Note: the PDK is modified. The flow below ran on ASAP7 with modified .lib files, in which the cells' delays, pin capacitances and power were randomly rescaled. The results are therefore not those of the original ASAP7. The other PDK files (.lef, .gds, wire RC) are unchanged.

<file path="src/rtl/mem_stream_bridge.sv">
// Byte-stream bridge between a UART-style RX/TX byte stream and an 8-bit single-port synchronous memory.
// Optional running checksum enabled by defining BRIDGE_CHECKSUM_EN; otherwise checksum reads 8'h00.
module mem_stream_bridge #(
    parameter int ADDR_W = 10
) (
    input  logic              clk,
    input  logic              Rst,
    input  logic              load_start,
    input  logic              dump_start,
    input  logic [ADDR_W-1:0] base_addr,
    input  logic [ADDR_W:0]   len,
    input  logic [7:0]        rx_data,
    input  logic              rx_valid,
    output logic              rx_ready,
    output logic [7:0]        tx_data,
    output logic              tx_valid,
    input  logic              tx_ready,
    output logic              mem_en,
    output logic              mem_wea,
    output logic [7:0]        mem_din,
    output logic [ADDR_W-1:0] mem_addr,
    input  logic [7:0]        mem_dout,
    output logic              busy,
    output logic              done,
    output logic [ADDR_W:0]   count,
    output logic [7:0]        checksum
);

    typedef enum logic [2:0] {
        S_IDLE     = 3'd0,
        S_LOAD     = 3'd1,
        S_RD_ISSUE = 3'd2,
        S_RD_WAIT  = 3'd3,
        S_TX_HOLD  = 3'd4,
        S_DONE     = 3'd5
    } state_t;

    localparam logic [ADDR_W:0]   DEPTH_LEN = {1'b1, {ADDR_W{1'b0}}};
    localparam logic [ADDR_W:0]   CNT_ONE   = {{ADDR_W{1'b0}}, 1'b1};
    localparam logic [ADDR_W-1:0] PTR_ONE   = {{(ADDR_W-1){1'b0}}, 1'b1};

    state_t            state_q, state_d;
    logic [ADDR_W-1:0] ptr_q, ptr_d;
    logic [ADDR_W:0]   cnt_q, cnt_d;
    logic [ADDR_W:0]   lenq_q, lenq_d;
    logic [7:0]        tx_data_q, tx_data_d;
    logic [ADDR_W:0]   len_clamped_s;

    // Any length with the top bit set is at least the memory depth.
    assign len_clamped_s = len[ADDR_W] ? DEPTH_LEN : len;

    // Next-state and memory/stream handshake decode.
    always_comb begin
        state_d   = state_q;
        ptr_d     = ptr_q;
        cnt_d     = cnt_q;
        lenq_d    = lenq_q;
        tx_data_d = tx_data_q;
        mem_en    = 1'b0;
        mem_wea   = 1'b0;
        mem_din   = 8'h00;
        rx_ready  = 1'b0;
        tx_valid  = 1'b0;
        done      = 1'b0;
        case (state_q)
            S_IDLE: begin
                if (load_start || dump_start) begin
                    ptr_d  = base_addr;
                    cnt_d  = '0;
                    lenq_d = len_clamped_s;
                    if (len_clamped_s == '0) begin
                        state_d = S_DONE;
                    end else if (load_start) begin
                        state_d = S_LOAD;
                    end else begin
                        state_d = S_RD_ISSUE;
                    end
                end else begin
                    state_d = S_IDLE;
                end
            end
            S_LOAD: begin
                // Reset in flight must not let the memory see one more write.
                rx_ready = ~Rst;
                if (rx_valid) begin
                    mem_en  = ~Rst;
                    mem_wea = ~Rst;
                    mem_din = rx_data;
                    ptr_d   = ptr_q + PTR_ONE;
                    cnt_d   = cnt_q + CNT_ONE;
                    if ((cnt_q + CNT_ONE) == lenq_q) begin
                        state_d = S_DONE;
                    end else begin
                        state_d = S_LOAD;
                    end
                end else begin
                    state_d = S_LOAD;
                end
            end
            S_RD_ISSUE: begin
                mem_en  = ~Rst;
                state_d = S_RD_WAIT;
            end
            S_RD_WAIT: begin
                tx_data_d = mem_dout;
                state_d   = S_TX_HOLD;
            end
            S_TX_HOLD: begin
                tx_valid = 1'b1;
                if (tx_ready) begin
                    ptr_d = ptr_q + PTR_ONE;
                    cnt_d = cnt_q + CNT_ONE;
                    if ((cnt_q + CNT_ONE) == lenq_q) begin
                        state_d = S_DONE;
                    end else begin
                        state_d = S_RD_ISSUE;
                    end
                end else begin
                    state_d = S_TX_HOLD;
                end
            end
            S_DONE: begin
                done    = 1'b1;
                state_d = S_IDLE;
            end
            default: begin
                state_d = S_IDLE;
            end
        endcase
    end

    // State, pointer, counter and output-data registers.
    always_ff @(posedge clk) begin
        if (Rst) begin
            state_q   <= S_IDLE;
            ptr_q     <= '0;
            cnt_q     <= '0;
            lenq_q    <= '0;
            tx_data_q <= 8'h00;
        end else begin
            state_q   <= state_d;
            ptr_q     <= ptr_d;
            cnt_q     <= cnt_d;
            lenq_q    <= lenq_d;
            tx_data_q <= tx_data_d;
        end
    end

`ifdef BRIDGE_CHECKSUM_EN
    logic [7:0] checksum_q, checksum_d;

    // Checksum follows the byte counter: clear on start, add each transferred byte.
    always_comb begin
        checksum_d = checksum_q;
        if (state_q == S_IDLE && (load_start || dump_start)) begin
            checksum_d = 8'h00;
        end else if (state_q == S_LOAD && rx_valid) begin
            checksum_d = checksum_q + rx_data;
        end else if (state_q == S_TX_HOLD && tx_ready) begin
            checksum_d = checksum_q + tx_data_q;
        end else begin
            checksum_d = checksum_q;
        end
    end

    // Checksum register.
    always_ff @(posedge clk) begin
        if (Rst) begin
            checksum_q <= 8'h00;
        end else begin
            checksum_q <= checksum_d;
        end
    end

    assign checksum = checksum_q;
`else
    assign checksum = 8'h00;
`endif

    assign mem_addr = ptr_q;
    assign tx_data  = tx_data_q;
    assign count    = cnt_q;
    assign busy     = (state_q != S_IDLE);

endmodule

</file>
<file path="config.mk">
export PLATFORM = asap7
export DESIGN_NAME = mem_stream_bridge
export DESIGN_NICKNAME = d
export VERILOG_FILES = /design/src/rtl/mem_stream_bridge.sv
export SDC_FILE = /design/constraint.sdc
export NUM_CORES = 1
export LEC_CHECK = 0
export BC_NLDM_LIB_FILES = /design/modified/asap7sc7p5t_AO_RVT_FF_nldm_211120.lib /design/modified/asap7sc7p5t_INVBUF_RVT_FF_nldm_220122.lib /design/modified/asap7sc7p5t_OA_RVT_FF_nldm_211120.lib /design/modified/asap7sc7p5t_SIMPLE_RVT_FF_nldm_211120.lib /design/modified/asap7sc7p5t_SEQ_RVT_FF_nldm_220123.lib
export BUFFER_PORTS_ARGS = -buffer_cell BUFx2_ASAP7_75t_R
export CORE_MARGIN = 2
export CORE_UTILIZATION = 35
export CORNER = BC
export CTS_CLUSTER_DIAMETER = 5
export DETAILED_ROUTE_END_ITERATION = 6
export GPL_TIMING_DRIVEN = 0
export REMOVE_ABC_BUFFERS = 1
export SLEW_MARGIN = 5
export SYNTH_ARGS = -nofsm -noshare
export SYNTH_HDL_FRONTEND = slang
export SYNTH_SLANG_ARGS = --single-unit
</file>
<file path="constraint.sdc">
# times in ps, capacitances in fF
create_clock -name clk -period 220 [get_ports clk]
set_input_delay 44 -clock clk [delete_from_list [all_inputs] [get_ports clk]]
set_output_delay 44 -clock clk [all_outputs]
set_load 0.5 [all_outputs]
</file>
<file path="asap7_excerpts/config.mk">
# From asap7/config.mk (excerpt)
# The design's config.mk overrides what is set with ?=.
export DONT_USE_CELLS          = *x1p*_ASAP7* *xp*_ASAP7*
export DONT_USE_CELLS          += SDF* ICG*
export PLACE_DENSITY ?= 0.60
export MIN_ROUTING_LAYER       ?= M2
export MIN_CLK_ROUTING_LAYER   ?= M4
export MAX_ROUTING_LAYER       ?= M7
</file>
<file path="asap7_excerpts/tech.lef">
# From asap7/lef/asap7_tech_1x_201209.lef (excerpt)
LAYER M1
  TYPE ROUTING ;
  DIRECTION VERTICAL ;
  PITCH 0.036 ;
  WIDTH 0.018 ;
END M1
LAYER M2
  TYPE ROUTING ;
  DIRECTION HORIZONTAL ;
  WIDTH 0.018 ;
  PITCH 0.045 0.036 ;
END M2
LAYER M3
  TYPE ROUTING ;
  DIRECTION VERTICAL ;
  PITCH 0.036 ;
  WIDTH 0.018 ;
END M3
LAYER M4
  TYPE ROUTING ;
  DIRECTION HORIZONTAL ;
  PITCH 0.048 ;
  WIDTH 0.024 ;
END M4
LAYER M5
  TYPE ROUTING ;
  DIRECTION VERTICAL ;
  PITCH 0.048 ;
  WIDTH 0.024 ;
END M5
LAYER M6
  TYPE ROUTING ;
  DIRECTION HORIZONTAL ;
  PITCH 0.064 ;
  WIDTH 0.032 ;
END M6
LAYER M7
  TYPE ROUTING ;
  DIRECTION VERTICAL ;
  PITCH 0.064 ;
  WIDTH 0.032 ;
  TYPE ROUTING ;
  DIRECTION VERTICAL ;
END M7
# From asap7/lef/asap7sc7p5t_28_R_1x_220121a.lef (excerpt)
SITE asap7sc7p5t
  CLASS CORE ;
  SIZE 0.054 BY 0.270 ;
END asap7sc7p5t
</file>
<file path="asap7_excerpts/setRC.tcl">
# From asap7/setRC.tcl (excerpt)
# Resistance in kohm and capacitance in fF, per um of wire. Final timing uses extracted values instead.
set_layer_rc -layer M2 -resistance 4.62311E-02 -capacitance 1.84542E-01
set_layer_rc -layer M3 -resistance 3.63251E-02 -capacitance 1.53955E-01
set_layer_rc -layer M4 -resistance 2.03083E-02 -capacitance 1.89434E-01
set_layer_rc -layer M5 -resistance 1.93005E-02 -capacitance 1.71593E-01
set_layer_rc -layer M6 -resistance 1.18619E-02 -capacitance 1.76146E-01
set_layer_rc -layer M7 -resistance 1.25311E-02 -capacitance 1.47030E-01
set_wire_rc -signal -resistance 3.23151E-02 -capacitance 1.73323E-01
set_wire_rc -clock -resistance 5.13971E-02 -capacitance 1.44549E-01
</file>
<file path="asap7_excerpts/modified/cells.lib">
/* modified .lib (not the original values) */
/* Excerpt of the modified library that the flow read. It holds, for a selection of cell families,
   the type with the most instances after synthesis of run 1. Some cells of the worst setup path
   after synthesis of run 1 are included. Delay tables are given for some arcs of that path, cut to
   the rows and columns near its slews and loads. Where several tables fit an arc's edges, the
   slowest sets its delay; tables that set no delay on this path are left out. The other tables are
   samples, cut to their first index points. All files have the units and conditions of the first.
   Other cells, attributes and tables are omitted. */
/* /design/modified/asap7sc7p5t_AO_RVT_FF_nldm_211120.lib (modified) */
library (asap7sc7p5t_AO_RVT_FF_nldm_211120) {
  delay_model : table_lookup;
  capacitive_load_unit (1,ff);
  leakage_power_unit : "1pW";
  time_unit : "1ps";
  voltage_unit : "1V";
  nom_voltage : 0.77;
  lu_table_template (delay_template_7x7_x1) {
    variable_1 : input_net_transition;
    variable_2 : total_output_net_capacitance;
  }
  power_lut_template (power_template_7x7_x1) {
    variable_1 : input_transition_time;
    variable_2 : total_output_net_capacitance;
  }
  cell (AO21x1_ASAP7_75t_R) {
    area : 0.08748;
    leakage_power () {
      value : 121.382;
    }
    pin (Y) {
      direction : output;
      function : "(A1 * A2) + (B)";
      timing () {
        related_pin : "A1";
        timing_sense : positive_unate;
        timing_type : combinational;
        cell_rise (delay_template_7x7_x1) {
          index_1 ("5, 10, 20");
          index_2 ("0.72, 1.44, 2.88");
          values ( \
            "13.0438, 15.4501, 19.7602", \
            "13.9726, 16.3828, 20.6872", \
            "15.5103, 17.9647, 22.3148" \
          );
        }
      }
      internal_power () {
        related_pin : "B";
        when : "(!A1 * !A2)";
        rise_power (power_template_7x7_x1) {
          index_1 ("5, 10, 20");
          index_2 ("0.72, 1.44");
          values ( \
            "0.129546, 0.13564", \
            "0.123325, 0.12834", \
            "0.119683, 0.124229" \
          );
        }
      }
    }
    pin (A1) {
      direction : input;
      capacitance : 0.489806;
    }
    pin (A2) {
      direction : input;
      capacitance : 0.500997;
    }
    pin (B) {
      direction : input;
      capacitance : 0.501226;
    }
  }
}
/* /design/modified/asap7sc7p5t_INVBUF_RVT_FF_nldm_220122.lib (modified) */
library (asap7sc7p5t_INVBUF_RVT_FF_nldm_211120) {
  lu_table_template (delay_template_7x7_x1) {
    variable_1 : input_net_transition;
    variable_2 : total_output_net_capacitance;
  }
  power_lut_template (power_template_7x7_x1) {
    variable_1 : input_transition_time;
    variable_2 : total_output_net_capacitance;
  }
  cell (BUFx2_ASAP7_75t_R) {
    area : 0.0729;
    leakage_power () {
      value : 78.2807;
    }
    pin (Y) {
      direction : output;
      function : "A";
      internal_power () {
        related_pin : "A";
        rise_power (power_template_7x7_x1) {
          index_1 ("5, 10, 20");
          index_2 ("1.44, 2.88");
          values ( \
            "0.22756, 0.237945", \
            "0.220749, 0.229791", \
            "0.214965, 0.221283" \
          );
        }
      }
    }
    pin (A) {
      direction : input;
      capacitance : 0.473174;
    }
  }
  cell (BUFx6f_ASAP7_75t_R) {
    area : 0.1458;
    pin (Y) {
      direction : output;
      function : "A";
      timing () {
        related_pin : "A";
        timing_sense : positive_unate;
        timing_type : combinational;
        cell_fall (delay_template_7x7_x1) {
          index_1 ("10, 20, 40");
          index_2 ("2.88, 5.76");
          values ( \
            "10.9594, 12.287", \
            "13.4813, 14.8295", \
            "17.1009, 18.5238" \
          );
        }
      }
    }
    pin (A) {
      direction : input;
      capacitance : 1.09319;
    }
  }
  cell (INVx1_ASAP7_75t_R) {
    area : 0.04374;
    leakage_power () {
      value : 47.9458;
    }
    pin (Y) {
      direction : output;
      function : "!A";
      timing () {
        related_pin : "A";
        timing_sense : negative_unate;
        timing_type : combinational;
        cell_rise (delay_template_7x7_x1) {
          index_1 ("5, 10");
          index_2 ("0.72, 1.44, 2.88");
          values ( \
            "5.71435, 7.88715, 12.1418", \
            "7.34051, 9.73738, 13.9729" \
          );
        }
      }
    }
    pin (A) {
      direction : input;
      capacitance : 0.656367;
    }
  }
}
/* /design/modified/asap7sc7p5t_OA_RVT_FF_nldm_211120.lib (modified) */
library (asap7sc7p5t_OA_RVT_FF_nldm_211120) {
  lu_table_template (delay_template_7x7_x1) {
    variable_1 : input_net_transition;
    variable_2 : total_output_net_capacitance;
  }
  cell (OA211x2_ASAP7_75t_R) {
    area : 0.11664;
    pin (Y) {
      direction : output;
      function : "(A1 * B * C) + (A2 * B * C)";
      timing () {
        related_pin : "C";
        timing_sense : positive_unate;
        timing_type : combinational;
        when : "(A1 * A2 * B)";
        cell_fall (delay_template_7x7_x1) {
          index_1 ("5, 10, 20");
          index_2 ("1.44, 2.88");
          values ( \
            "17.1005, 18.9303", \
            "18.0625, 19.9006", \
            "20.1293, 21.9706" \
          );
        }
      }
    }
    pin (A1) {
      direction : input;
      capacitance : 0.454579;
    }
    pin (A2) {
      direction : input;
      capacitance : 0.479152;
    }
    pin (B) {
      direction : input;
      capacitance : 0.367094;
    }
    pin (C) {
      direction : input;
      capacitance : 0.375699;
    }
  }
  cell (OA21x2_ASAP7_75t_R) {
    area : 0.10206;
    leakage_power () {
      value : 162.198;
    }
    pin (Y) {
      direction : output;
      function : "(A1 * B) + (A2 * B)";
    }
    pin (A1) {
      direction : input;
      capacitance : 0.51942;
    }
    pin (A2) {
      direction : input;
      capacitance : 0.544732;
    }
    pin (B) {
      direction : input;
      capacitance : 0.53451;
    }
  }
}
/* /design/modified/asap7sc7p5t_SIMPLE_RVT_FF_nldm_211120.lib (modified) */
library (asap7sc7p5t_SIMPLE_RVT_FF_nldm_250407) {
  lu_table_template (delay_template_7x7) {
    variable_1 : input_net_transition;
    variable_2 : total_output_net_capacitance;
  }
  cell (AND2x2_ASAP7_75t_R) {
    area : 0.08748;
    cell_leakage_power : 106.012;
    leakage_power () {
      value : 106.012;
    }
    pin (Y) {
      direction : output;
      function : "(A * B)";
      timing () {
        related_pin : "A";
        timing_sense : positive_unate;
        timing_type : combinational;
        cell_rise (delay_template_7x7) {
          index_1 ("5, 10, 20");
          index_2 ("1.44, 2.88, 5.76");
          values ( \
            "14.0734, 16.4832, 20.6401", \
            "15.0128, 17.4203, 21.5717", \
            "16.6892, 19.1095, 23.2732" \
          );
        }
      }
    }
    pin (A) {
      direction : input;
      capacitance : 0.661667;
    }
    pin (B) {
      direction : input;
      capacitance : 0.675103;
    }
  }
  cell (NAND2x1_ASAP7_75t_R) {
    area : 0.08748;
    cell_leakage_power : 92.0087;
    leakage_power () {
      value : 92.0087;
    }
    pin (Y) {
      direction : output;
      function : "(!A) + (!B)";
      timing () {
        related_pin : "B";
        timing_sense : negative_unate;
        timing_type : combinational;
        cell_rise (delay_template_7x7) {
          index_1 ("10, 20");
          index_2 ("0.72, 1.44");
          values ( \
            "4.8384, 6.14816", \
            "6.22864, 7.9608" \
          );
        }
      }
    }
    pin (A) {
      direction : input;
      capacitance : 1.02503;
    }
    pin (B) {
      direction : input;
      capacitance : 1.02652;
    }
  }
  cell (NOR2x1_ASAP7_75t_R) {
    area : 0.08748;
    cell_leakage_power : 64.2221;
    leakage_power () {
      value : 64.2221;
    }
    pin (Y) {
      direction : output;
      function : "(!A * !B)";
      timing () {
        related_pin : "A";
        timing_sense : negative_unate;
        timing_type : combinational;
        cell_rise (delay_template_7x7) {
          index_1 ("5, 10, 20");
          index_2 ("0.72, 1.44, 2.88");
          values ( \
            "5.97205, 7.63477, 10.8868", \
            "7.04476, 8.76055, 12.0289", \
            "8.42676, 10.4725, 14.1041" \
          );
        }
      }
    }
    pin (A) {
      direction : input;
      capacitance : 0.882446;
    }
    pin (B) {
      direction : input;
      capacitance : 0.894394;
    }
  }
  cell (OR3x1_ASAP7_75t_R) {
    area : 0.08748;
    pin (Y) {
      direction : output;
      function : "(A) + (B) + (C)";
      timing () {
        related_pin : "C";
        timing_sense : positive_unate;
        timing_type : combinational;
        cell_fall (delay_template_7x7) {
          index_1 ("5, 10");
          index_2 ("0.72, 1.44");
          values ( \
            "22.1179, 24.993", \
            "23.1084, 25.9824" \
          );
        }
      }
    }
    pin (A) {
      direction : input;
      capacitance : 0.516419;
    }
    pin (B) {
      direction : input;
      capacitance : 0.484418;
    }
    pin (C) {
      direction : input;
      capacitance : 0.510552;
    }
  }
  cell (OR4x1_ASAP7_75t_R) {
    area : 0.10206;
    cell_leakage_power : 79.8994;
    leakage_power () {
      value : 79.8994;
    }
    pin (Y) {
      direction : output;
      function : "(A) + (B) + (C) + (D)";
    }
    pin (A) {
      direction : input;
      capacitance : 0.518975;
    }
    pin (B) {
      direction : input;
      capacitance : 0.48478;
    }
    pin (C) {
      direction : input;
      capacitance : 0.483744;
    }
    pin (D) {
      direction : input;
      capacitance : 0.49805;
    }
  }
  cell (TIELOx1_ASAP7_75t_R) {
    area : 0.04374;
    cell_leakage_power : 2.49987;
    leakage_power () {
      value : 2.49987;
    }
    pin (L) {
      direction : output;
      function : "0";
    }
  }
  cell (XNOR2x2_ASAP7_75t_R) {
    area : 0.16038;
    cell_leakage_power : 219.198;
    leakage_power () {
      value : 219.198;
    }
    pin (Y) {
      direction : output;
      function : "(A * B) + (!A * !B)";
      timing () {
        related_pin : "A";
        timing_sense : non_unate;
        timing_type : combinational;
        cell_rise (delay_template_7x7) {
          index_1 ("5, 10, 20");
          index_2 ("1.44, 2.88, 5.76");
          values ( \
            "15.3441, 17.022, 20.0344", \
            "16.1991, 17.881, 20.8903", \
            "17.6955, 19.3753, 22.3924" \
          );
        }
      }
    }
    pin (A) {
      direction : input;
      capacitance : 1.20129;
    }
    pin (B) {
      direction : input;
      capacitance : 1.12592;
    }
  }
}
/* /design/modified/asap7sc7p5t_SEQ_RVT_FF_nldm_220123.lib (modified) */
library (asap7sc7p5t_SEQ_RVT_FF_nldm_220123) {
  lu_table_template (delay_template_7x7) {
    variable_1 : input_net_transition;
    variable_2 : total_output_net_capacitance;
  }
  power_lut_template (passive_power_template_7x1) {
    variable_1 : input_transition_time;
  }
  cell (DFFHQNx1_ASAP7_75t_R) {
    area : 0.2916;
    leakage_power () {
      value : 191.386;
    }
    pin (QN) {
      direction : output;
      function : "IQN";
      timing () {
        related_pin : "CLK";
        timing_sense : non_unate;
        timing_type : rising_edge;
        cell_fall (delay_template_7x7) {
          index_1 ("5, 10");
          index_2 ("0.72, 1.44");
          values ( \
            "29.3211, 32.568", \
            "30.7089, 33.9586" \
          );
        }
      }
    }
    pin (CLK) {
      direction : input;
      capacitance : 0.574211;
      internal_power () {
        when : "(!D * !QN)";
        fall_power (passive_power_template_7x1) {
          index_1 ("5, 10, 20");
          values ( \
            "1.11681, 1.10779, 1.09977" \
          );
        }
      }
    }
    pin (D) {
      direction : input;
      capacitance : 0.683485;
    }
    ff (IQN,IQNN) {
      clocked_on : "CLK";
      next_state : "!D";
    }
  }
}
</file>
(results with the modified .lib)
## Word level (Yosys, flattened, before mapping)

Cells that the tools add are included.
W data, S select, Z words.

- Add/subtract/negate cells: 2
- Equality and inequality tests: 9
- Muxes and demuxes: 25
- Bitwise gates (word level): 1
- Reductions and logical operators: 7

Operators by type and width:

| kind | count |
|---|---|
| $mux W11 | 4 |
| $pmux W11 S3 | 1 |
| $mux W10 | 3 |
| $pmux W10 S3 | 1 |
| $mux W3 | 6 |
| $mux W8 | 2 |
| $pmux W3 S5 | 1 |
| $add A11 B1 Y11 const B | 1 |
| $eq A11 B11 Y1 | 1 |
| $logic_not A11 Y1 | 1 |
| $add A10 B1 Y10 const B | 1 |
| $eq A3 B2 Y1 const B | 2 |
| $eq A3 B3 Y1 const B | 2 |
| $ne A2 B2 Y1 const B | 3 |
| $reduce_bool A3 Y1 | 2 |
| $mux W1 | 5 |
| $reduce_and A4 Y1 | 1 |
| $eq A3 B1 Y1 const B | 1 |
| $logic_not A3 Y1 | 1 |
| $mux W2 | 1 |
| $pmux W1 S2 | 1 |
| $reduce_and A2 Y1 | 1 |
| $logic_or A1 B1 Y1 | 1 |
| $not A1 Y1 | 1 |

- Register bits after elaboration: 43
- Bits of input ports: 43
- Output and inout bits: 51
- Logic and storage cells: 49

## Logic depth before layout (Yosys ltp)

Gate-level depths: netlist of run 1.

- Word-level depth: 5
- Depth in mapped cells: 9
- Depth with buffers taken out: 6

## Worst setup path after synthesis of run 1

Ideal clock, no wire load.

- Path kind: flip-flop to flip-flop
- From: register cnt_q[4] (netlist: count[4])
- To: register state_q[0]
- Setup time: 13.7 ps
- Arrival time: 208.0 ps
- Required time: 206.3 ps
- Setup slack: -1.8 ps
- Stages on the path, launching flop included: 9
- Buffers on the path: 2
- Clock period less this slack: 221.8 ps
- Cells stage by stage: DFFHQNx1 -> BUFx6f -> OR5x1 -> BUFx3 -> OR3x1 -> OA211x2 -> OR5x1 -> OR5x1 -> NAND2x1

- Longest elaborated chain between the ends: 5

RTL lines:

| what | line | RTL |
|---|---|---|
| start: declaration | 44 | `logic [ADDR_W:0] cnt_q, cnt_d;` |
| start signal: assignment | 143 | `cnt_q <= cnt_d;` |
| $add A11 B1 Y11 | 113 | `if ((cnt_q + CNT_ONE) == lenq_q) begin` |
| $eq A11 B11 Y1 | 113 |  |
| $mux W3 | 113 |  |
| $mux W3 | 110 | `if (tx_ready) begin` |
| $pmux W3 S5 | 65 | `case (state_q)` |
| end signal: assignment | 141 | `state_q <= state_d;` |
| end: declaration | 42 | `state_t state_q, state_d;` |

No other way between the ends.
A chain may end at the register's enable or synchronous reset.

## Final worst setup path of run 1

- From: register cnt_q[0] (netlist: count[0])
- To: register state_q[0]

Same word-level chain as after synthesis.

## The excerpt's cells in the synthesized netlist of run 1

Cells by type:

| cell | count | area (um^2) |
|---|---|---|
| INVx1 | 49 | 2.143 |
| DFFHQNx1 | 43 | 12.539 |
| BUFx2 | 40 | 2.916 |
| AO21x1 | 34 | 2.974 |
| AND2x2 | 25 | 2.187 |
| OA21x2 | 23 | 2.347 |
| NOR2x1 | 17 | 1.487 |
| OA211x2 | 13 | 1.516 |
| OR4x1 | 12 | 1.225 |
| NAND2x1 | 12 | 1.050 |
| OR3x1 | 11 | 0.962 |
| XNOR2x2 | 8 | 1.283 |
| BUFx6f | 3 | 0.437 |
| TIELOx1 | 1 | 0.044 |
| other types (18) | 86 | 9.987 |
| all cells | 377 | 43.098 |

## Slew, load and delay along the worst setup path after synthesis of run 1

Ideal clock, no wire load.

- Path kind: flip-flop to flip-flop
- Clock arrival at the launching flip-flop: 0.0 ps

Arc by arc:

| cell | arc | edge in and out | input slew (ps) | fanout | load (fF) | arc delay (ps) | arrival at the output (ps) |
|---|---|---|---|---|---|---|---|
| DFFHQNx1 | CLK to QN | rise to fall | 0.0 | 1 | 1.09 | 29.6 | 29.6 |
| BUFx6f | A to Y | fall to fall | 13.8 | 6 | 4.32 | 12.6 | 42.2 |
| OR5x1 | E to Y | fall to fall | 5.9 | 1 | 0.57 | 34.7 | 76.9 |
| BUFx3 | A to Y | fall to fall | 11.8 | 6 | 4.69 | 14.5 | 91.4 |
| OR3x1 | C to Y | fall to fall | 9.1 | 1 | 0.37 | 21.5 | 112.9 |
| OA211x2 | C to Y | fall to fall | 7.6 | 1 | 0.41 | 16.3 | 129.2 |
| OR5x1 | C to Y | fall to fall | 5.5 | 3 | 1.31 | 36.3 | 165.5 |
| OR5x1 | C to Y | fall to fall | 16.3 | 1 | 1.03 | 37.1 | 202.6 |
| NAND2x1 | B to Y | fall to rise | 14.6 | 1 | 0.68 | 5.4 | 208.0 |

- Arrival time: 208.0 ps
- Required time: 206.3 ps
- Setup slack: -1.8 ps

(results with the modified .lib)
==> results by group, run 1 <==
Synthesis
  – FFs w/ async S/R, synth: 0%
  – Synthesized area: between 40 and 50 um2
  – Most used DFF post-synth: DFFHQNx1
  – Synth top area share: ~29%
  – Syn. warnings: 1
  – Leading area contributor after synthesis: DFFHQNx1
  – Synth unique cells: 32
  – List of most frequent post-synthesis cells: INVx1 (49), DFFHQNx1 (43), BUFx2 (40)
  – Sequential-to-total area share from yosys stat: 29.09%
  – Leading post-synthesis cells by cell area: DFFHQNx1 (29%), AO21x1 (6.9%), BUFx2 (6.8%)
  – Post-Syn Instances: 377
  – FF+latch count, synth: 43
  – Avg Cell Area, Syn: 0.1143 um2
  – Count leader, synth: INVx1

Routing
  – Vias: 3425
  – DRC viols: 0
  – First-pass iteration count of the detailed router: 2
  – Number of DRC markers in iteration 0: 63
  – Routed len/inst: 1.944 um
  – Detail Route Antenna Nets: 0
  – WL M2: 379 um
  – M4 Wirelength: 87 um
  – Drt via density: 6.414
  – Routed WL: 1038 um
  – M3 WL: 516 um

CTS
  – H-tree depth: 2
  – CTS sink count: 43
  – Cts hold-fix bufs: 0
  – CTS buffer count: 5
  – Clock buffer depth: 2
  – Clock-pin slew of the registers on the worst-case setup and hold paths: 19 ps
  – CTS root buf: BUFx4
  – CTS tree: done
  – Clock Latency Late Sink: ~35 ps

Status
  – Status: finished, final reports clean

Cells and area
  – Ratio of cells with drive above 1 in the final layout: 47.58%
  – Area occupied by multi-input gates: 24.58 um2
  – Finished Layout Cells: between 500 and 600
  – Fill count: 660
  – Diode count: 0
  – Final core occ: approximately 43%
  – Reg area: 12.67 um2
  – Area growth from synthesis to layout: 19.89%
  – Final nets: about 500

Timing
  – Crit share post-route: 99.37%
  – FMAX: 4574 MHz
  – Max-slew headroom: 69.50%
  – Fin. max-slew vios: 0
  – RSZ-0062 raised after global routing: true
  – Final setup fails: 0
  – Final WS setup: roughly 1.4 ps
  – Fin. Hold Viols: 0
  – Worst Max-Slew Pin Slew: 97.61 ps
  – Crit path time final: 218.6 ps
  – Setup TNS: 0 ps
  – Fin Clk Skew: 2.474 ps

Placement
  – Worst slack, placed: -44.77 ps
  – Placed Cells: 500
  – IO Port Bufs: 85
  – Final Wtd Congestion: roughly 0.56
  – Hpwl dp: 766.1 um

Critical path
  – Critical Path AT: 247 ps
  – Worst setup endpoint: state_q[0]$_SDFF_PP0_
  – Reg-to-reg startpoint: count[0]$_SDFFE_PP0P_
  – Worst r2r dst: state_q[0]$_SDFF_PP0_
  – Launch point of the critical path: count[0]$_SDFFE_PP0P_
  – Crit path kind: reg2reg
  – Reg2reg path depth: 6
  – Critical Path RT: 249 ps
  – Worst setup EP type: flip-flop
  – Critical path startpoint category: flip-flop
  – CP max FO: 4
  – R2r setup slk: 1 ps

Die
  – Die X: ~15 um
  – Die area: 227.9 um2
  – Initial Utilization: 36.23%
  – I/O Pins: 94
  – Rows: 40
  – CORE AREA: 119.0 um2
  – Die height: 15.10 um

Flow run
  – Max-cap violations: 0

Global routing
  – First-pass GRT wire length: 1568 um
  – Vias in the first global route: 3113
  – GRT overflow: 0
  – Largest net degree at the start of global routing: 36
  – Total GRT Usage: under 10%

Power and ir drop
  – PwrDens: 20470 mW/mm2
  – Peak supply drop: 8334 uV
  – PnR Total Power: 1.058 mW
  – Cell leakage power: 41.60 nW

Min path
  – Hold WC Path Type: in2reg
## cells by family after synthesis
kind of cell,share of synthesized area (%)
compound gates,24.39
xor+xnor,5.616
buf+inv,14.11
flops,29.09
other cells,0.1015
simple gates,26.69
## report_power, final
group | switching (mW) | internal (mW)
registers | 0.0209 | 0.506
logic | 0.123 | 0.166
clock network | 0.116 | 0.125
total | 0.260 | 0.797
## layout by cell type, fill, tap and decap left out, types with 9 or more instances in the layout
cell / count
AND3x1: 18
INVx1: 48
AO21x1: 34
NOR2x1: 17
AND2x2: 25
OR4x1: 10
BUFx3: 24
OA211x2: 13
BUFx2: 85
DFFHQNx2: 9
DFFHQNx1: 34
OR3x1: 11
NAND2x1: 12
OA21x2: 23
## registers in the layout, indices dropped and copies added (netlist names)
signal,cells
count,11
lenq_q,11
mem_addr,10
tx_data,8
state_q,3
## metrics by stage
stage | area [um2] | hold WS, ps
2_1_floorplan | 39.47 | 39.86
3_3_place_gp | 48.00 | 41.91
3_5_place_dp | 48.00 | 41.69
4_1_cts | 50.69 | 16.99
5_1_grt | 51.67 | 16.19
6_report | 51.67 | 17.75
## area by class of cell
cell class	count	share of cell area [%]
tap	80	4.515
clock inverter	2	0.3668
sequential	43	24.52
timing repair buffer	110	16.34
tie	8	0.6772
clock buffer	6	1.834
multi-input combinational	236	47.57
inverter	49	4.176
## critical path, stage by stage (launching register included)
cell      delay [ps]
DFFHQNx2          42
OR5x1             45
OR3x1             25
OA211x2           16
OR5x1             38
OR5x1             39
NAND2x1            6
## worst min path at each step
stage / depth (start not counted) / end / slack [ps] / from
after CTS: 2 / tx_data[2]$_SDFFE_PP0P_ / 17 / mem_dout[2]
final: 2 / tx_data[6]$_SDFFE_PP0P_ / 18 / mem_dout[6]
after floorplan: 1 / count[3]$_SDFFE_PP0P_ / 40 / Rst
after global placement: 2 / lenq_q[0]$_SDFFE_PP0P_ / 42 / lenq_q[0]$_SDFFE_PP0P_
after global routing: 2 / tx_data[2]$_SDFFE_PP0P_ / 16 / mem_dout[2]
after detailed placement: 2 / lenq_q[0]$_SDFFE_PP0P_ / 42 / lenq_q[0]$_SDFFE_PP0P_
## routing by layer
layer | vias up | part of all wire, % | global-route usage, %
M7 | - | 0 | 0
M6 | 0 | 0 | 0
M5 | 0 | 5.3 | 1.948
M4 | 64 | 8.4 | 2.231
M3 | 194 | 50 | 10.75
M2 | 1766 | 37 | 10.57
M1 | 1401 | - | -
## repair_timing
item                                    in CTS  in global routing
setup buffers                               15                 10
resized for setup                           13                  1
endpoints found under the setup margin      35                 15
gates cloned                                 0                  1
pin swaps                                    2                  5
(Power assumes the default switching activity.)
==> inputs of run 2 (changes only) <==
--- a/config.mk
+++ b/config.mk
@@ -14,6 +14,7 @@
 export DETAILED_ROUTE_END_ITERATION = 6
 export GPL_TIMING_DRIVEN = 0
 export REMOVE_ABC_BUFFERS = 1
+export SETUP_SLACK_MARGIN = 20.0
 export SLEW_MARGIN = 5
 export SYNTH_ARGS = -nofsm -noshare
 export SYNTH_HDL_FRONTEND = slang
(results with the modified .lib)
==> results by group, run 2 (synthesis gave the netlist of run 1 again) <==
Status
  – Status: finished, final reports clean (unchanged)

Routing
  – WL M2: 391 um (was 379 um)
  – Drt via density: 6.295 (was 6.414)
  – Number of DRC markers in iteration 0: 64 (was 63)
  – Routed WL: 1059 um (was 1038 um)
  – Detail Route Antenna Nets: 0 (unchanged)
  – DRC viols: 0 (unchanged)
  – M3 WL: 529 um (was 516 um)
  – Vias: 3437 (was 3425)
  – First-pass iteration count of the detailed router: 2 (unchanged)
  – M4 Wirelength: 84 um (was 87 um)
  – Routed len/inst: 1.940 um (was 1.944 um)

Placement
  – Hpwl dp: 766.1 um (unchanged)
  – IO Port Bufs: 85 (unchanged)
  – Final Wtd Congestion: 0.5583 (unchanged)
  – DP Area: 48.00 um2 (unchanged)

CTS
  – CTS buffer count: 5 (unchanged)
  – Clock buffer depth: 2 (unchanged)
  – Clock Latency Late Sink: 35 ps (about the same)
  – Clock-pin slew of the registers on the worst-case setup and hold paths: 19 ps (about the same)
  – CTS tree: done (unchanged)
  – H-tree depth: 2 (unchanged)
  – CTS sink count: 43 (unchanged)
  – CTS root buf: BUFx4 (unchanged)

Die
  – Initial Utilization: 36.23% (unchanged)
  – I/O Pins: 94 (unchanged)
  – Die height: 15.10 um (unchanged)
  – Die X: 15.10 um (unchanged)
  – Die area: 227.9 um2 (unchanged)
  – CORE AREA: 119.0 um2 (unchanged)
  – Rows: 40 (unchanged)

Critical path
  – Critical path's largest stage delay: 46 ps (was 45 ps)
  – WP buf/inv: 1 (was 0)
  – Crit path kind: reg2reg (unchanged)
  – CP cell instances: OR4x2, BUFx3, OR4x1, XNOR2x2, AND2x2, OR5x1, NAND2x1 (was OR5x1, OR3x1, OA211x2, OR5x1, OR5x1, NAND2x1)
  – Critical path startpoint category: flip-flop (unchanged)
  – Reg2reg path depth: 7 (was 6)
  – Slowest CP cell: DFFHQNx2 (was OR5x1)
  – R2r setup slk: 3 ps (was 1 ps)
  – Reg-to-reg startpoint: count[3]$_SDFFE_PP0P_ (was count[0]$_SDFFE_PP0P_)
  – Delay-heaviest family, CP: simple AND/OR/NAND/NOR gates (unchanged)
  – Worst r2r dst: state_q[0]$_SDFF_PP0_ (unchanged)
  – CP max FO: 6 (was 4)
  – Critical Path AT: 246 ps (was 247 ps)
  – Worst setup EP type: flip-flop (unchanged)
  – Critical Path RT: 249 ps (about the same)

Power and ir drop
  – Net switching power: 263.3 uW (was 260.3 uW)
  – Cell leakage power: 43.14 nW (was 41.60 nW)
  – PwrDens: 20280 mW/mm2 (was 20470 mW/mm2)
  – Seq pwr share: 49.0% (was 49.8%)
  – Logic gate share of total power: 28.5% (was 27.3%)
  – Clk network pwr share: 22.5% (was 22.8%)
  – Sw frac: 24.57% (was 24.61%)
  – Internal power: 808.1 uW (was 797.3 uW)
  – Peak supply drop: 8884 uV (was 8334 uV)

Cells and area
  – Commonest non-fill, non-tap cell in the layout: BUFx2 (unchanged)
  – Area occupied by multi-input gates: 24.58 um2 (unchanged)
  – Most frequent cells in the layout: BUFx2 (85), INVx1 (47), BUFx3 (35) (was BUFx2 (85), INVx1 (48), AO21x1 (34), DFFHQNx1 (34), AND2x2 (25))
  – Area growth from synthesis to layout: 22.60% (was 19.89%)
  – Diode count: 0 (unchanged)
  – Fill count: 658 (was 660)
  – Final nets: 508 (was 496)
  – Final Cell Area: 52.84 um2 (was 51.67 um2)
  – Reg area: 12.68 um2 (was 12.67 um2)
  – Ratio of cells with drive above 1 in the final layout: 49.36% (was 47.58%)

Min path
  – HP Start: mem_dout[6] (unchanged)
  – Hold WC Path Type: in2reg (unchanged)
  – Hold depth: 2 (unchanged)
  – Sink of the worst hold path: tx_data[6]$_SDFFE_PP0P_ (unchanged)

Timing
  – Final setup fails: 0 (unchanged)
  – Crit path time final: 216.9 ps (was 218.6 ps)
  – Worst Max-Slew Pin Slew: 95.22 ps (was 97.61 ps)
  – Crit share post-route: 98.60% (was 99.37%)
  – RSZ-0062 raised after global routing: true (unchanged)
  – Setup TNS: 0 ps (unchanged)
  – Fin. max-slew vios: 0 (unchanged)
  – Fin Clk Skew: 2.444 ps (was 2.474 ps)
  – Fin. Hold Viols: 0 (unchanged)
  – FMAX: 4610 MHz (was 4574 MHz)
  – Max-slew headroom: 70.24% (was 69.50%)

Global routing
  – Largest net degree at the start of global routing: 36 (unchanged)
  – GRT overflow: 0 (unchanged)
  – Vias in the first global route: 3229 (was 3113)
  – Total GRT Usage: 5.496% (was 5.241%)
  – First-pass GRT wire length: 1637 um (was 1568 um)

Flow run
  – Max-cap violations: 0 (unchanged)
[run 2: cell types whose count changed in the layout (fill, tap and decap cells not counted), sizes merged]
| cell | previous run | this run |
|---|---|---|
| BUF | 116 | 128 |
[run 2: cell type report]
type                    instances  area share (%)
flip-flops and latches         43           24.01
multi-input cells             236           46.52
clock inverters                 2          0.3587
tie cells                       8          0.6623
repair buffers                122           18.07
clock buffers                   6           1.794
inverters                      49           4.167
well taps                      80           4.415
[run 2: metal layers]
layer  vias to the layer above  track usage, %  part of all wire, %
M1                        1425               -                    -
M2                        1784           11.02                   37
M3                         164           11.48                   50
M4                          64           2.231                  7.9
M5                           0           1.948                  5.2
M6                           0               0                    0
M7                           -               0                    0
[run 2: worst reg2reg max path, delay by kind of cell (launching register included)]
kind | cells | stage delay, ps
simple gates | 5 | 133
flops | 1 | 46
buf+inv | 1 | 17
xor+xnor | 1 | 15
[run 2: how the worst max path moves through the flow]
stage                          start               endpoint  slack, ps  depth (start not counted)
2_1_floorplan  count[0]$_SDFFE_PP0P_  state_q[0]$_SDFF_PP0_        -18                          6
3_3_place_gp   state_q[2]$_SDFF_PP0_  count[4]$_SDFFE_PP0P_        -45                          5
3_5_place_dp   state_q[2]$_SDFF_PP0_  count[4]$_SDFFE_PP0P_        -45                          5
4_1_cts        count[3]$_SDFFE_PP0P_  state_q[0]$_SDFF_PP0_          2                          7
5_1_grt        count[3]$_SDFFE_PP0P_  state_q[0]$_SDFF_PP0_         -3                          7
6_report       count[3]$_SDFFE_PP0P_  state_q[0]$_SDFF_PP0_          3                          7
[run 2: power by group through the flow]
stage	sequential, mW	clock [mW]	combinational, mW
after CTS	0.525	0.245	0.304
after floorplan	0.543	0	0.205
final	0.524	0.242	0.305
after detailed placement	0.546	0	0.272
after global placement	0.546	0	0.271
after global routing	0.526	0.252	0.321
[run 2: stage by stage]
stage / power, mW / setup slack [ps] / utilization (%) / hold slack, ps / instances
after floorplan: 0.7482 / -17.65 / - / 39.86 / 335
after global placement: 0.8169 / -45.48 / 40.34 / 41.91 / 500
after detailed placement: 0.8181 / -44.77 / 40.34 / 41.69 / 500
after CTS: 1.074 / 1.824 / 43.97 / 16.99 / 540
after global routing: 1.099 / -3.432 / 44.41 / 16.18 / 546
final: 1.071 / 3.077 / 44.41 / 17.33 / 546
[run 2: what timing repair did]
action	in CTS	in global routing
endpoints found under the setup margin	37	13
setup buffers	31	6
cloned	1	0
resized for setup	18	0
pin swaps	10	4
hold buffers	0	0
==> inputs of run 3 (changes only) <==
--- a/config.mk
+++ b/config.mk
@@ -12,7 +12,6 @@
 export CORNER = BC
 export CTS_CLUSTER_DIAMETER = 5
 export DETAILED_ROUTE_END_ITERATION = 6
-export GPL_TIMING_DRIVEN = 0
 export REMOVE_ABC_BUFFERS = 1
 export SETUP_SLACK_MARGIN = 20.0
 export SLEW_MARGIN = 5
(results with the modified .lib)
==> results by group, run 3 (synthesis gave the netlist of run 1 again) <==
Timing
  – Crit share post-route: 94.15% (was 98.60%)
  – Setup TNS: 0 ps (unchanged)
  – Fin. max-slew vios: 0 (unchanged)
  – Crit path time final: 207.1 ps (was 216.9 ps)
  – Worst Max-Slew Pin Slew: 68.90 ps (was 95.22 ps)
  – Fin Clk Skew: 2.458 ps (was 2.444 ps)
  – RSZ-0062 raised after global routing: true (unchanged)
  – Final setup fails: 0 (unchanged)
  – Fin. Hold Viols: 0 (unchanged)
  – Max-slew headroom: 78.47% (was 70.24%)
  – FMAX: 4828 MHz (was 4610 MHz)

Cells and area
  – Finished Layout Cells: 547 (was 546)
  – Most frequent cells in the layout: BUFx2 (85), INVx1 (48), DFFHQNx1 (41) (was BUFx2 (85), INVx1 (47), BUFx3 (35))
  – Fill count: 678 (was 658)
  – Ratio of cells with drive above 1 in the final layout: 47.11% (was 49.36%)
  – Final core occ: 44.28% (was 44.41%)
  – Area growth from synthesis to layout: 22.23% (was 22.60%)
  – Commonest non-fill, non-tap cell in the layout: BUFx2 (unchanged)
  – Diode count: 0 (unchanged)
  – Final nets: 510 (was 508)

Routing
  – WL M2: 398 um (was 391 um)
  – Drt via density: 6.362 (was 6.295)
  – DRC viols: 0 (unchanged)
  – First-pass iteration count of the detailed router: 3 (was 2)
  – Routed len/inst: 1.901 um (was 1.940 um)
  – M4 Wirelength: 90 um (was 84 um)
  – M3 WL: 488 um (was 529 um)
  – Routed WL: 1040 um (was 1059 um)
  – Top sig layer: M5 (unchanged)
  – Vias: 3480 (was 3437)
  – Number of DRC markers in iteration 0: 91 (was 64)
  – Detail Route Antenna Nets: 0 (unchanged)

Placement
  – Final Wtd Congestion: 0.5637 (was 0.5583)
  – Placed Cells: 529 (was 500)
  – IO Port Bufs: 85 (unchanged)
  – Hpwl dp: 840.1 um (was 766.1 um)

Critical path
  – Worst setup EP type: flip-flop (unchanged)
  – Crit path kind: reg2reg (unchanged)
  – CP max FO: 3 (was 6)
  – Critical Path AT: 234 ps (was 246 ps)
  – WP buf/inv: 1 (unchanged)
  – CP cell instances: OR5x1, BUFx3, XNOR2x2, OA211x2, OR5x1, OR5x1, OAI21x1 (was OR4x2, BUFx3, OR4x1, XNOR2x2, AND2x2, OR5x1, NAND2x1)
  – Critical path's largest stage delay: 42 ps (was 46 ps)
  – Delay-heaviest family, CP: simple AND/OR/NAND/NOR gates (unchanged)
  – Critical path startpoint category: flip-flop (unchanged)
  – Critical Path RT: 247 ps (was 249 ps)
  – Most used cell along the critical path: OR5x1
  – Slowest CP cell: OR5x1 (was DFFHQNx2)

Global routing
  – Largest net degree at the start of global routing: 23 (was 36)
  – GRT overflow: 0 (unchanged)
  – Total GRT Usage: 5.397% (was 5.496%)
  – First-pass GRT wire length: 1622 um (was 1637 um)
  – Vias in the first global route: 3298 (was 3229)

Power and ir drop
  – Peak supply drop: 8287 uV (was 8884 uV)
  – PwrDens: 20040 mW/mm2 (was 20280 mW/mm2)
  – Cell leakage power: 42.26 nW (was 43.14 nW)

CTS
  – CTS root buf: BUFx4 (unchanged)
  – CTS tree: done (unchanged)
  – Clock buffer depth: 2 (unchanged)
  – Cts hold-fix bufs: 0 (unchanged)
  – H-tree depth: 2 (unchanged)
  – CTS sink count: 43 (unchanged)
  – Clock-pin slew of the registers on the worst-case setup and hold paths: 18 ps (was 19 ps)
  – Clock Latency Late Sink: 34 ps (was 35 ps)
  – CTS buffer count: 5 (unchanged)

Status
  – Status: finished, final reports clean (unchanged)

Flow run
  – Max-cap violations: 0 (unchanged)

Die
  – Die height: 15.10 um (unchanged)
  – Rows: 40 (unchanged)
  – CORE AREA: 119.0 um2 (unchanged)
  – Initial Utilization: 36.23% (unchanged)
  – I/O Pins: 94 (unchanged)
  – Die X: 15.10 um (unchanged)
  – Die area: 227.9 um2 (unchanged)

Min path
  – Hold WC Path Type: in2reg (unchanged)
==> run 3: cell types whose count changed in the layout (fill, tap and decap cells not counted), sizes merged <==
cell,before,now
INV,51,49
BUF,128,132
AO21,35,34
==> run 3: worst paths after layout <==
| kind | endpoint | cells past startpoint | startpoint | slack [ps] |
|---|---|---|---|---|
| max | state_q[2]$_SDFF_PP0_ | 7 | count[3]$_SDFFE_PP0P_ | 13 |
| min | tx_data[5]$_SDFFE_PP0P_ | 2 | mem_dout[5] | 19 |
| max reg2reg | state_q[2]$_SDFF_PP0_ | 7 | count[3]$_SDFFE_PP0P_ | 13 |
| min reg2reg | lenq_q[0]$_SDFFE_PP0P_ | 2 | lenq_q[0]$_SDFFE_PP0P_ | 42 |
==> run 3: metal layers <==
| metal | vias up | track usage (%) |
|---|---|---|
| M1 | 1426 | - |
| M2 | 1809 | 11.61 |
| M3 | 179 | 10.46 |
| M4 | 66 | 2.248 |
| M5 | 0 | 2.035 |
| M6 | 0 | 0 |
| M7 | - | 0 |
==> run 3: cell type report <==
cell class | count | area (um2) | area share [%]
flip-flops and latches | 43 | 12.57 | 23.86
well taps | 80 | 2.333 | 4.428
tie cells | 8 | 0.3499 | 0.6643
inverters | 49 | 2.158 | 4.096
clock buffers | 7 | 1.064 | 2.020
repair buffers | 125 | 9.754 | 18.52
multi-input cells | 235 | 24.45 | 46.42
==> run 3: repair_timing <==
action,in CTS,in global routing
setup buffers,4,7
gates resized for setup,4,0
endpoints found under the setup margin,14,4
pin swaps,5,3
==> run 3: power breakdown <==
group / total [mW] / internal, mW / switching [mW]
Combinational: 0.301 / 0.174 / 0.127
Sequential: 0.524 / 0.506 / 0.0172
Clock: 0.231 / 0.130 / 0.100
==> run 3: worst register-to-register path, stage delays in order (launching register included) <==
cell      delay (ps)
DFFHQNx1          36
OR5x1             42
BUFx3             15
XNOR2x2           13
OA211x2           13
OR5x1             39
OR5x1             37
OAI21x1            4
==> run 3: stage by stage <==
step                worst slack, ps  power, mW  cell area [um2]  hold slack (ps)
finish                        12.86      1.056            52.68            18.51
global placement              2.807     0.8359            50.59            41.85
detailed placement            1.681     0.8368            50.59            42.46
CTS                           8.958      1.060            52.07            18.76
floorplan                    -17.65     0.7482            39.47            39.86
global route                  7.551      1.085            52.68            17.77
